### config.mk
export PLATFORM = ihp-sg13g2
export DESIGN_NAME = fp_add
export DESIGN_NICKNAME = d
export VERILOG_FILES = /design/src/rtl/fp_pkg.sv /design/src/rtl/fp_add_lzc.sv /design/src/rtl/fp_add.sv
export SDC_FILE = /design/constraint.sdc
export NUM_CORES = 1
export LEC_CHECK = 0
export BUFFER_PORTS_ARGS = -buffer_cell sg13g2_buf_2
export CAP_MARGIN = 10
export CORE_ASPECT_RATIO = 0.7
export CORE_MARGIN = 24
export CORE_UTILIZATION = 45
export CTS_CLUSTER_DIAMETER = 50
export DETAILED_ROUTE_END_ITERATION = 10
export SLEW_MARGIN = 25
export SYNTH_ARGS = -nofsm -noshare
export SYNTH_HDL_FRONTEND = slang
export SYNTH_SLANG_ARGS = --single-unit
### constraint.sdc
create_clock -name clk -period 5.6 [get_ports clk]
set_input_delay 1.12 -clock clk [delete_from_list [all_inputs] [get_ports clk]]
set_output_delay 1.12 -clock clk [all_outputs]
set_load 0.05 [all_outputs]
### src/rtl/fp_pkg.sv
// Shared binary32 types, constants and classification helper for the fp_add pipeline.
// FP_ADD_LAT supplies the default issue-to-result latency when not provided by the build.
`ifndef FP_ADD_LAT
`define FP_ADD_LAT 3
`endif

package fp_pkg;

  typedef struct packed {
    logic        sign;
    logic [7:0]  exp;
    logic [22:0] frac;
  } fp32_t;

  typedef struct packed {
    logic zero;
    logic sub;
    logic inf;
    logic nan;
  } fp_class_t;

  localparam int unsigned FP_BIAS = 127;
  localparam logic [31:0] FP_QNAN = 32'h7FC00000;
  localparam logic [31:0] FP_PINF = 32'h7F800000;

  // S1 -> S2: operands swapped so ma holds the larger magnitude, mb already aligned
  typedef struct packed {
    logic        nan;
    logic        inf;
    logic        zero;
    logic        sign;
    logic        eff_sub;
    logic [7:0]  exp;
    logic [26:0] ma;
    logic [26:0] mb;
  } s1_t;

  // S2 -> S3: normalized mantissa with guard and sticky
  typedef struct packed {
    logic        nan;
    logic        inf;
    logic        zero;
    logic        sign;
    logic [9:0]  exp;
    logic [23:0] mant;
    logic        g;
    logic        st;
  } s2_t;

  function automatic fp_class_t classify(input fp32_t x);
    fp_class_t c;
    c.zero = (x.exp == 8'd0) && (x.frac == 23'd0);
    c.sub  = (x.exp == 8'd0) && (x.frac != 23'd0);
    c.inf  = (x.exp == 8'hFF) && (x.frac == 23'd0);
    c.nan  = (x.exp == 8'hFF) && (x.frac != 23'd0);
    return c;
  endfunction

endpackage

### src/rtl/fp_add_lzc.sv
// Combinational 28-bit leading-zero counter for the S2 normalizer; all-zero input gives 28.
module fp_lzc (
  input  logic [27:0] in_i,
  output logic [4:0]  cnt_o
);

  always_comb begin
    cnt_o = 5'd28;
    for (int i = 0; i < 28; i++) begin
      if (in_i[i]) cnt_o = 5'(27 - i);
    end
  end

endmodule

### src/rtl/fp_add.sv
// Pipelined binary32 adder/subtractor, fixed latency LAT, no stall and no output valid.
// Define FP_ADD_DENORM_EN for gradual underflow; otherwise subnormals flush to signed zero.
module fp_add
  import fp_pkg::*;
#(
  parameter int unsigned LAT = `FP_ADD_LAT
) (
  input  logic        clk,
  input  logic        rst,
  input  logic [31:0] a,
  input  logic [31:0] b,
  input  logic        en,
  input  logic        sub,
  output logic [31:0] y
);

  localparam logic signed [9:0] EInf = 10'(2 * FP_BIAS + 1);

  s1_t         s1_d, s1_q;
  s2_t         s2_d, s2_q;
  logic        s1_vld_q, s2_vld_q;
  logic [31:0] y_d, y_q;

  // ---------------- S1: unpack, classify, swap, align ----------------
  fp32_t       fa, fb;
  fp_class_t   ca, cb;
  logic        za, zb, a_big;
  logic [7:0]  ea, eb, e_big, e_sml, diff;
  logic [23:0] ma, mb, m_big, m_sml;
  logic [26:0] al, lost;

  always_comb begin
    fa      = a;
    fb      = b;
    fb.sign = b[31] ^ sub;
    ca      = classify(fa);
    cb      = classify(fb);
`ifdef FP_ADD_DENORM_EN
    za = ca.zero;
    zb = cb.zero;
    ea = ca.sub ? 8'd1 : fa.exp;
    eb = cb.sub ? 8'd1 : fb.exp;
    ma = {~(ca.zero | ca.sub), fa.frac};
    mb = {~(cb.zero | cb.sub), fb.frac};
`else
    za = ca.zero | ca.sub;
    zb = cb.zero | cb.sub;
    ea = za ? 8'd0 : fa.exp;
    eb = zb ? 8'd0 : fb.exp;
    ma = za ? 24'd0 : {1'b1, fa.frac};
    mb = zb ? 24'd0 : {1'b1, fb.frac};
`endif
    a_big = {ea, ma} >= {eb, mb};
    e_big = a_big ? ea : eb;
    e_sml = a_big ? eb : ea;
    m_big = a_big ? ma : mb;
    m_sml = a_big ? mb : ma;
    diff  = e_big - e_sml;
    if (diff > 8'd26) begin
      al   = 27'd0;
      lost = {26'd0, |m_sml};
    end else begin
      {al, lost} = {m_sml, 3'b000, 27'd0} >> diff;
    end

    s1_d         = '0;
    s1_d.nan     = ca.nan | cb.nan | (ca.inf & cb.inf & (fa.sign ^ fb.sign));
    s1_d.inf     = ca.inf | cb.inf;
    s1_d.zero    = za & zb;
    s1_d.eff_sub = fa.sign ^ fb.sign;
    s1_d.exp     = e_big;
    s1_d.ma      = {m_big, 3'b000};
    s1_d.mb      = {al[26:1], al[0] | (|lost)};
    if (ca.inf | cb.inf) s1_d.sign = ca.inf ? fa.sign : fb.sign;
    else if (za & zb)    s1_d.sign = fa.sign & fb.sign;
    else                 s1_d.sign = a_big ? fa.sign : fb.sign;
  end

  // ---------------- S2: add/subtract, count, normalize ----------------
  logic [27:0] sum, norm;
  logic [4:0]  lz, shamt;

  fp_lzc u_lzc (
    .in_i  (sum),
    .cnt_o (lz)
  );

  always_comb begin
    sum = s1_q.eff_sub ? ({1'b0, s1_q.ma} - {1'b0, s1_q.mb})
                       : ({1'b0, s1_q.ma} + {1'b0, s1_q.mb});
`ifdef FP_ADD_DENORM_EN
    // Stop normalizing at the minimum exponent so tiny results stay subnormal
    shamt = ({3'b000, lz} > s1_q.exp) ? s1_q.exp[4:0] : lz;
`else
    shamt = lz;
`endif
    norm = sum << shamt;

    s2_d      = '0;
    s2_d.nan  = s1_q.nan;
    s2_d.inf  = s1_q.inf;
    s2_d.zero = s1_q.zero | (sum == 28'd0);
    s2_d.sign = (!s1_q.zero && sum == 28'd0) ? 1'b0 : s1_q.sign;
    s2_d.exp  = 10'($signed({2'b00, s1_q.exp}) + 10'sd1 - $signed({5'b00000, shamt}));
    s2_d.mant = norm[27:4];
    s2_d.g    = norm[3];
    s2_d.st   = |norm[2:0];
  end

  // ---------------- S3: round, pack ----------------
  logic        inc;
  logic [7:0]  exp_f;
  logic [30:0] mag;
  logic [31:0] s3_res;

  always_comb begin
    inc   = s2_q.g & (s2_q.st | s2_q.mant[0]);
    exp_f = s2_q.mant[23] ? s2_q.exp[7:0] : 8'd0;
    // Carry out of the fraction bumps the exponent, covering renormalize and overflow
    mag   = {exp_f, s2_q.mant[22:0]} + {30'd0, inc};
    if (s2_q.nan)                       s3_res = FP_QNAN;
    else if (s2_q.inf)                  s3_res = {s2_q.sign, FP_PINF[30:0]};
    else if (s2_q.zero)                 s3_res = {s2_q.sign, 31'd0};
    else if ($signed(s2_q.exp) >= EInf) s3_res = {s2_q.sign, FP_PINF[30:0]};
`ifndef FP_ADD_DENORM_EN
    else if ($signed(s2_q.exp) < 10'sd1) s3_res = {s2_q.sign, 31'd0};
`endif
    else                                s3_res = {s2_q.sign, mag};
  end

  // ---------------- Extra delay stages and output register ----------------
  logic [31:0] fin_res;
  logic        fin_vld;

  if (LAT == 3) begin : g_nodly
    assign fin_res = s3_res;
    assign fin_vld = s2_vld_q;
  end else begin : g_dly
    logic [LAT-4:0][31:0] res_q;
    logic [LAT-4:0]       vld_q;
    always_ff @(posedge clk or posedge rst) begin
      if (rst) begin
        res_q <= '0;
        vld_q <= '0;
      end else begin
        res_q[0] <= s3_res;
        vld_q[0] <= s2_vld_q;
        for (int k = 1; k < int'(LAT) - 3; k++) begin
          res_q[k] <= res_q[k-1];
          vld_q[k] <= vld_q[k-1];
        end
      end
    end
    assign fin_res = res_q[LAT-4];
    assign fin_vld = vld_q[LAT-4];
  end

  always_comb begin
    y_d = fin_vld ? fin_res : y_q;
  end

  always_ff @(posedge clk or posedge rst) begin
    if (rst) begin
      s1_q     <= '0;
      s2_q     <= '0;
      s1_vld_q <= 1'b0;
      s2_vld_q <= 1'b0;
      y_q      <= 32'd0;
    end else begin
      s1_q     <= s1_d;
      s2_q     <= s2_d;
      s1_vld_q <= en;
      s2_vld_q <= s1_vld_q;
      y_q      <= y_d;
    end
  end

  assign y = y_q;

endmodule

==> results of run 1 <==
## synthesized netlist by cell type, types with 4 or more instances
cell	number
mux2_1	105
or3_1	16
and2_1	67
or4_1	11
dfrbpq_1	138
buf_1	123
a21o_1	45
nor4_2	7
and4_1	15
nor3_2	10
nand2_1	221
mux4_1	21
and3_1	22
inv_1	98
buf_4	42
nand3b_1	10
nand4_1	38
o21ai_1	220
xnor2_1	57
nor2_1	168
or2_1	30
a221oi_1	62
nor3_1	43
a22oi_1	66
nor2_2	7
a21oi_2	4
nand3_1	82
buf_2	84
nor2b_1	48
nor4_1	32
xor2_1	35
buf_8	26
a21oi_1	140
nand2b_1	70
## per-layer routing
| metal | track usage, % | routed length (um) | vias up |
|---|---|---|---|
| Metal4 | 0.231 | 3450 | 40 |
| Metal1 | - | - | 7770 |
| Metal5 | 0.0836 | 451 | - |
| Metal3 | 18.5 | 35200 | 691 |
| Metal2 | 21.3 | 29900 | 7295 |
## flip-flops by register name, summed over array words and instances, names as in the netlist
register and count:
y 32, s1_q 64, fin_vld 1, s1_vld_q 1, s2_q 40
## worst max-delay path, stage by stage
cell,delay [ns]
buf_2,0.06
buf_1,0.15
or4_1,0.35
buf_1,0.20
o21ai_1,0.27
a221oi_1,0.15
a21oi_1,0.17
nor4_1,0.09
a22oi_1,0.15
buf_1,0.20
nand2_1,0.21
a221oi_1,0.48
buf_2,0.26
buf_1,0.20
mux2_1,0.23
mux2_1,0.17
mux2_1,0.14
nand2_1,0.07
nand4_1,0.11
nor4_1,0.21
o21ai_1,0.10
## cell type report
type | instances | area (um2)
fillers | 3650 | 31300
repair buffers | 286 | 2260
flip-flops and latches | 138 | 6760
diodes | 1 | 5.44
clock inverters | 10 | 54.4
clock buffers | 49 | 2220
inverters | 100 | 548
multi-input cells | 1660 | 17700
## per-stage QoR
step	hold WS [ns]	utilization (%)	power [mW]	instances	area, um2
after floorplan	0.184	-	3.38	2175	28000
after global placement	0.185	44.8	3.71	2184	27300
after detailed placement	0.187	44.8	3.73	2184	27300
after CTS	0.193	48.6	5.46	2243	29600
after global routing	0.202	48.6	5.73	2243	29600
final	0.191	48.6	5.48	2244	29600
## how the worst max path moves through the flow
stage / start / to / slack [ns] / cells past startpoint
floorplan: a[25] / s1_q[0] / 1.76 / 25
global placement: a[27] / s1_q[0] / 0.69 / 23
detailed placement: a[27] / s1_q[0] / 0.59 / 21
CTS: a[27] / s1_q[0] / 0.89 / 21
global route: a[27] / s1_q[0] / 0.50 / 21
finish: a[27] / s1_q[0] / 0.66 / 21
## cell families after synthesis
group / Yosys count / share of synthesized area, %
and+or+nand+nor: 903 / 29.0
AOI/OAI and AO/OA: 537 / 19.7
buffers and inverters: 377 / 12.6
DFF: 138 / 24.2
muxes: 128 / 9.81
xor gates and xnor gates: 92 / 4.77
## power by group through the flow
stage                     clock network [mW]  logic, mW  registers, mW
final                                   1.71       1.97           1.80
after global routing                    1.78       2.12           1.83
after CTS                               1.72       1.93           1.80
after detailed placement                   0       1.91           1.81
after global placement                     0       1.90           1.80
after floorplan                            0       1.48           1.90
==> flow_metrics.py, run 1 <==
metrics = {
    "sta": {
        "fmax_mhz": 202,
        "fin_skew_ns": 0.00613,
        "fin_ws_ns": 0.658,
        "final-setup-viol-count": 0,
        "worst_pin_slew_ns": 0.503,
        "slew_violations": 0,
        "rsz0062_at_grt": "no",
        "tns_ns": 0,
        "drv_fanout": 1,
        "fin_crit_ns": 4.94,
        "fin_crit_sh_pct": 88.2,
        "relSlewSlack_pct": 80.0,
        "final-hold-violation-count": 0,
    },
    "logic_synthesis": {
        "synth_seq_cells": 138,
        "synth_top_area_cell": "dfrbpq_1",
        "synth_top_area_share_pct": 24.2,
        "ys.warnings.count": 1,
        "synth_top_flop_cell": "dfrbpq_1",
        "syn_inst": 2175,
        "syn_nets": 2243,
        "synth.distinct_cells": 41,
        "syn-mean-instance-area_um2": 12.9,
        "yosysSeqAreaShare_pct": 24.2,
        "ys_top_cells_by_area": "dfrbpq_1, o21ai_1, mux2_1, nand2_1, a21oi_1",
        "synth_area_um2": 28000,
    },
    "setup_path": {
        "r2r_cells": 21,
        "crit_arrival_ns": 5.10,
        "timing.rr.start": "s1_q[30]",
        "r2r_slack_ns": 1.12,
        "path_class": "in2reg",
        "r2r-end": "s2_q[24]",
        "endpoint_kind": "flip-flop",
        "start_kind": "input pin",
        "worst-path-max-fanout": 8,
        "required_ns": 5.76,
    },
    "power": {
        "cellLeakagePower_nw": 2120,
        "vdd_drop_max_mv": 6.12,
        "swShare_pct": 32.1,
        "combPwrFrac_pct": 35.9,
        "p_seq_share_pct": 32.9,
        "intPower_mw": 3.72,
        "clkPwrFrac_pct": 31.2,
        "power_density_nw_per_um2": 185,
        "p_sw_mw": 1.76,
    },
    "cells_and_area": {
        "syn2layout_area_growth_pct": 5.61,
        "mostFrequentLayoutCells": "nand2_1, o21ai_1, buf_1",
        "drive_gt1_share_pct": 8.34,
        "final_common_cell": "nand2_1",
        "nets": 2303,
    },
    "status": {
        "status": "finished, violations left",
        "failed_checks": "fanout limit",
    },
    "detailed_routing": {
        "vias": 15796,
        "wirelength_mm": 69.0,
        "drtAntennaViolNets": 0,
        "drc_errors": 0,
        "wire_per_inst_um": 30.8,
        "firstDrtPassIters": 5,
        "vias_per_cell": 7.04,
        "drt_iter0_markers": 1281,
    },
    "job": {
        "cap_violations": 0,
    },
    "clock_network": {
        "cts_tree": "built",
        "clk_latency_ns": 0.29,
        "clk_pin_slew_ns": 0.02,
        "cts-root-buf": "buf_16",
        "cts_made_buffers": 49,
        "clock_sinks": 138,
        "cts_hold_buf": 0,
        "h-tree-depth": 5,
        "post-cts-setup-buffers": 0,
        "clock_path_buffers": 3,
        "cts_resized": 0,
    },
    "placed_design": {
        "dpl.hpwl_mm": 56.7,
        "dpl_worst_slack_ns": 0.587,
        "portBuffers": 99,
        "gp_congestion": 0.548,
    },
    "hold_path": {
        "worstHoldPathType": "reg2reg",
        "hp-start": "s1_q[65]",
        "min_path_cells": 0,
        "min_to": "s2_q[38]",
    },
    "die": {
        "nWellTaps": 0,
        "num_rows": 54,
        "chipHeight_um": 257,
        "die_area_um2": 88800,
        "io_pins": 100,
        "core-area_um2": 60800,
        "start_util_pct": 46.0,
        "die_x_um": 346,
    },
    "global_routing": {
        "grt_pass1_vias": 15694,
        "antenna_found_initial": 0,
        "grt.overflow.total": 0,
        "track_usage_pct": 9.96,
        "grt_max_degree": 17,
        "grt_first_pass_wirelength_mm": 106,
    },
}
(Power assumes the default switching activity.)
==> run 2, diff against run 1 <==
ABC_AREA = 1   (was unset)
TNS_END_PERCENT = 100   (was unset)
==> run 2 against run 1 <==
Against the previous run: the flow still finishes with violations (fanout limit); via count fell by 20%; wire length fell by 27%; worst hold slack got worse by 0.0028 ns; design area down 18%; fmax shrank 2.8%; sequential power hardly changed; die area is 18% lower; synthesized cell count is 11% lower; combinational power shrank 12%.
==> flow_metrics.py, run 2 <==
metrics = {
    "clock_network": {
        "cts_hold_buf": 0,
        "clock_sinks": 138,
        "cts_made_buffers": 49,
        "clock_path_buffers": 3,
        "cts_tree": "built",
        "clk_latency_ns": 0.38,
        "cts-root-buf": "buf_8",
        "post-cts-setup-buffers": 0,
        "clk_pin_slew_ns": 0.02,
        "h-tree-depth": 5,
        "cts_resized": 0,
    },
    "sta": {
        "fin_crit_sh_pct": 90.8,
        "tns_ns": 0,
        "fin_skew_ns": 0.0114,
        "final-hold-violation-count": 0,
        "rsz0062_at_grt": "no",
        "fmax_mhz": 197,
        "worst_pin_slew_ns": 0.389,
        "fin_ws_ns": 0.518,
        "fin_crit_ns": 5.08,
        "drv_fanout": 1,
        "relSlewSlack_pct": 84.5,
        "final-setup-viol-count": 0,
        "slew_violations": 0,
    },
    "die": {
        "die_area_um2": 72600,
        "nWellTaps": 0,
        "io_pins": 100,
        "core-area_um2": 47800,
        "start_util_pct": 45.9,
        "chipHeight_um": 233,
        "die_x_um": 312,
        "num_rows": 48,
    },
    "cells_and_area": {
        "nets": 2185,
        "top_register": "s1_q",
        "largest_reg_flops": 64,
        "syn2layout_area_growth_pct": 10.8,
        "final_common_cell": "nand2_1",
        "mostFrequentLayoutCells": "nand2_1, inv_1, nor2_1",
        "drive_gt1_share_pct": 12.0,
    },
    "hold_path": {
        "worstHoldPathType": "reg2reg",
    },
    "job": {
        "cap_violations": 0,
    },
    "logic_synthesis": {
        "ys.warnings.count": 1,
        "synth_top_area_share_pct": 30.8,
        "netlist_top_cells_count": "nand2_1, inv_1, nor2_1",
        "yosysMostFrequentCell": "nand2_1",
        "synth_top_area_cell": "dfrbpq_1",
        "synth.distinct_cells": 37,
        "syn-mean-instance-area_um2": 11.3,
        "yosysSeqAreaShare_pct": 30.8,
        "synth_area_um2": 21900,
        "synth_top_flop_cell": "dfrbpq_1",
        "syn_nets": 2008,
        "syn_inst": 1940,
        "synth_seq_cells": 138,
        "ys_top_cells_by_area": "dfrbpq_1, nand2_1, o21ai_1, nand3_1, nor2_1",
    },
    "setup_path": {
        "worst-path-max-fanout": 8,
        "critPathMaxStageDelay_ns": 0.25,
        "start_kind": "input pin",
        "crit_top_cell": "nand2_1",
        "required_ns": 5.84,
        "endpoint_kind": "flip-flop",
        "critPathSlowestCell": "nor2_1",
        "crit_arrival_ns": 5.33,
        "path_class": "in2reg",
    },
    "global_routing": {
        "metal3_usage_pct": 18.1,
        "grt.overflow.total": 0,
        "grt_max_degree": 17,
        "track_usage_pct": 9.19,
        "metal2_usage_pct": 18.3,
        "grt_first_pass_wirelength_mm": 80.4,
        "busiest_layer": "Metal2",
        "antenna_found_initial": 0,
        "metal4_usage_pct": 0.0176,
        "grt_pass1_vias": 13099,
    },
    "detailed_routing": {
        "vias": 12609,
        "wirelength_mm": 50.6,
        "drt_iter0_markers": 551,
        "firstDrtPassIters": 5,
        "drtAntennaViolNets": 0,
        "vias_per_cell": 5.93,
        "wire_per_inst_um": 23.8,
        "drc_errors": 0,
    },
    "placed_design": {
        "dpl.hpwl_mm": 42.6,
        "portBuffers": 99,
        "gp_congestion": 0.536,
        "dpl_worst_slack_ns": 0.292,
    },
    "power": {
        "vdd_drop_max_mv": 5.53,
        "power_density_nw_per_um2": 195,
        "p_seq_share_pct": 37.9,
        "combPwrFrac_pct": 36.6,
        "swShare_pct": 34.5,
        "p_sw_mw": 1.64,
        "clkPwrFrac_pct": 25.5,
        "cellLeakagePower_nw": 1570,
        "intPower_mw": 3.11,
    },
    "status": {
        "failed_checks": "fanout limit",
        "status": "finished, violations left",
    },
}
## run 2: changes by cell type in the layout (fill, tap and decap cells not counted), moves of 33 or more
cell	change
a21oi_1	-42
a221oi_1	-57
a22oi_1	-47
and2_1	-57
buf_1	-63
buf_16	-33
buf_8	+33
inv_1	+131
mux2_1	-97
nand2_1	+221
nand2_2	+33
nand2b_1	-49
nand3_1	+112
nor2_1	+40
## run 2: through the flow
stage	power, mW	hold slack (ns)	util (%)	instance area [um2]	instances
CTS	4.74	0.185	50.8	24300	2125
global route	5.02	0.188	50.8	24300	2125
floorplan	3.08	0.184	-	21900	1940
detailed placement	3.51	0.184	47.6	22700	2066
finish	4.75	0.189	50.8	24300	2126
global placement	3.50	0.185	47.6	22700	2066
## run 2: kinds of logic after synthesis
group / Yosys count / share of synthesized area [%]
AND/OR/NAND/NOR: 1033 / 38.4
XOR/XNOR: 52 / 3.44
AO/OA/AOI/OAI: 344 / 14.9
buffers and inverters: 365 / 11.9
multiplexers: 8 / 0.662
flip-flops: 138 / 30.8
## run 2: power by group through the flow
stage / Sequential (mW) / Combinational (mW) / Clock [mW]
3_3_place_gp: 1.81 / 1.69 / 0
4_1_cts: 1.80 / 1.71 / 1.22
3_5_place_dp: 1.81 / 1.70 / 0
6_report: 1.80 / 1.74 / 1.21
2_1_floorplan: 1.94 / 1.14 / 0
5_1_grt: 1.82 / 1.92 / 1.28
## run 2: final timing paths
path	from	endpoint	slack [ns]	cells past startpoint
setup / recovery	b[23]	s1_q[0]	0.52	50
hold / removal	s1_q[65]	s2_q[38]	0.19	0
setup reg to reg	s1_q[0]	s2_q[36]	1.50	42
hold reg to reg	s1_q[65]	s2_q[38]	0.19	0
max in group asynchronous	rst	s1_q[34]	3.33	7
min in group asynchronous	rst	s1_vld_q	1.03	2
## run 2: critical path: cells and delay by family
kind,cells,cell delay (ns)
simple gates,44,3.38
buf+inv,5,0.71
compound gates,1,0.14
## run 2: layer usage
layer / wire length (um) / part of all wire (%)
Metal5: 274 / 0.54
Metal4: 1110 / 2.2
Metal2: 22100 / 44
Metal3: 27100 / 54
## run 2: cell type report
type	count	area, um2
inverters	266	1590
multi-input cells	1437	12600
diodes	1	5.44
flip-flops and latches	138	6760
clock inverters	10	54.4
clock buffers	49	1500
fillers	2979	23500
repair buffers	225	1820
==> run 3, diff against run 2 <==
CORE_UTILIZATION = 67   (was 45)
PLACE_DENSITY = 0.89   (was unset)
==> run 3 against run 2 <==
Against the previous run: the flow still finishes with violations (fanout limit); count of clock-buffer cells in the layout unchanged; non-clock buffer count increased by 6; core utilization increased by 26 points; first-iteration DRC count increased by 120%; wire length increased by 3.9%; worst hold slack improved by 0.0074 ns; critical path depth increased by 1; combinational power increased by 2%; critical path type unchanged; largest cell class unchanged.
==> flow_metrics.py, run 3 (synthesis results as in run 2) <==
metrics = {
    "setup_path": {
        "critPathSlowestCell": "buf_1",
        "crit_top_cell": "nand2_1",
        "critPathMaxStageDelay_ns": 0.18,
        "worst-path-max-fanout": 8,
        "crit_arrival_ns": 5.37,
        "path_class": "in2reg",
        "endpoint_kind": "flip-flop",
        "start_kind": "input pin",
        "required_ns": 5.85,
    },
    "die": {
        "num_rows": 39,
        "die_x_um": 264,
        "core-area_um2": 31800,
        "chipHeight_um": 199,
        "nWellTaps": 0,
        "io_pins": 100,
        "start_util_pct": 68.9,
        "die_area_um2": 52700,
    },
    "global_routing": {
        "grt.overflow.total": 0,
        "grt_first_pass_wirelength_mm": 81.9,
        "track_usage_pct": 13.1,
        "antenna_found_initial": 0,
        "grt_max_degree": 17,
        "grt_pass1_vias": 13085,
    },
    "cells_and_area": {
        "regArea_um2": 6760,
        "multi_input_area_um2": 12600,
        "final_cell_area_um2": 24300,
        "nets": 2191,
        "final_common_cell": "nand2_1",
        "syn2layout_area_growth_pct": 11.0,
        "top_register": "s1_q",
        "num_antenna_cells": 0,
        "fillCellCount": 1430,
        "largest_reg_flops": 64,
        "mostFrequentLayoutCells": "nand2_1, inv_1, nor2_1",
        "drive_gt1_share_pct": 12.0,
    },
    "placed_design": {
        "dpl.hpwl_mm": 41.9,
        "dpl_cell_area_um2": 22800,
        "gp_congestion": 0.582,
        "portBuffers": 99,
    },
    "sta": {
        "rsz0062_at_grt": "no",
        "fin_skew_ns": 0.0179,
        "fin_crit_sh_pct": 91.4,
        "tns_ns": 0,
        "fmax_mhz": 195,
        "slew_violations": 0,
        "fin_crit_ns": 5.12,
        "worst_pin_slew_ns": 0.580,
        "final-setup-viol-count": 0,
        "final-hold-violation-count": 0,
        "relSlewSlack_pct": 76.9,
        "drv_fanout": 1,
    },
    "detailed_routing": {
        "wire_per_inst_um": 24.7,
        "vias": 13288,
        "firstDrtPassIters": 5,
        "vias_per_cell": 6.24,
        "top_layer_used": "Metal5",
        "wl_metal3_mm": 25.9,
        "drt_iter0_markers": 1213,
        "wirelength_mm": 52.6,
        "wirelength_metal2_mm": 23.3,
        "drtAntennaViolNets": 0,
        "wl_metal4_mm": 2.92,
        "drc_errors": 0,
    },
    "clock_network": {
        "cts_hold_buf": 0,
        "cts-root-buf": "buf_8",
        "h-tree-depth": 5,
        "clock_path_buffers": 3,
        "cts_made_buffers": 49,
        "clock_sinks": 138,
        "post-cts-setup-buffers": 0,
        "clk_latency_ns": 0.37,
        "clk_pin_slew_ns": 0.03,
        "cts_tree": "built",
    },
    "power": {
        "power_density_nw_per_um2": 198,
        "cellLeakagePower_nw": 627,
        "vdd_drop_max_mv": 9.13,
    },
    "hold_path": {
        "worstHoldPathType": "reg2reg",
    },
    "status": {
        "failed_checks": "fanout limit",
        "status": "finished, violations left",
    },
    "job": {
        "cap_violations": 0,
    },
}
## run 3: cell types whose count changed in the layout (fill, tap and decap cells not counted), sizes merged
cell / previous run / this run
buf: 274 / 280
antennanp: 1 / 0
## run 3: worst max-delay path: cells and delay by family
| kind | cells | cell delay [ns] |
|---|---|---|
| AO/OA/AOI/OAI | 1 | 0.05 |
| buffers and inverters | 6 | 0.82 |
| AND/OR/NAND/NOR | 44 | 3.39 |
## run 3: power breakdown
group	switching [mW]	internal, mW
clock	0.377	0.851
sequential	0.116	1.69
combinational	1.22	0.567
## run 3: area by class of cell
type | count | share of cell area (%)
clock buffer | 49 | 6.18
inverter | 266 | 6.54
sequential | 138 | 27.8
timing repair buffer | 231 | 7.63
multi-input combinational | 1437 | 51.7
clock inverter | 10 | 0.224
## run 3: per-layer routing
layer   up-vias  global-route usage (%)
Metal1     6692                       -
Metal4       33                   0.549
Metal5        -                   0.165
Metal2     5963                    28.4
Metal3      600                    23.6
## run 3: through the flow
step	utilization, %	worst slack, ns	cells	hold WS [ns]	power [mW]
after floorplan	-	1.53	1940	0.184	3.08
after global placement	71.6	0.390	2072	0.186	3.45
after detailed placement	71.6	0.264	2072	0.190	3.51
after CTS	76.5	0.578	2131	0.197	4.77
after global routing	76.5	0.0273	2131	0.198	5.05
final	76.5	0.480	2131	0.196	4.82
## run 3: path summary, 6_finish.rpt
path	from	to	slack, ns	depth (start not counted)
min in group asynchronous	rst	y[9]	1.13	2
hold / removal	s1_vld_q	fin_vld	0.20	0
setup reg to reg	s1_q[0]	s2_q[32]	1.22	37
max in group asynchronous	rst	s1_q[48]	3.50	6
setup / recovery	a[23]	s1_q[0]	0.48	51
hold reg to reg	s1_vld_q	fin_vld	0.20	0
## run 3: repair_timing
item / CTS / global route
gates resized for setup: 0 / 1
endpoints found under the hold margin: 0 / 0
endpoints found under the setup margin: 0 / 1
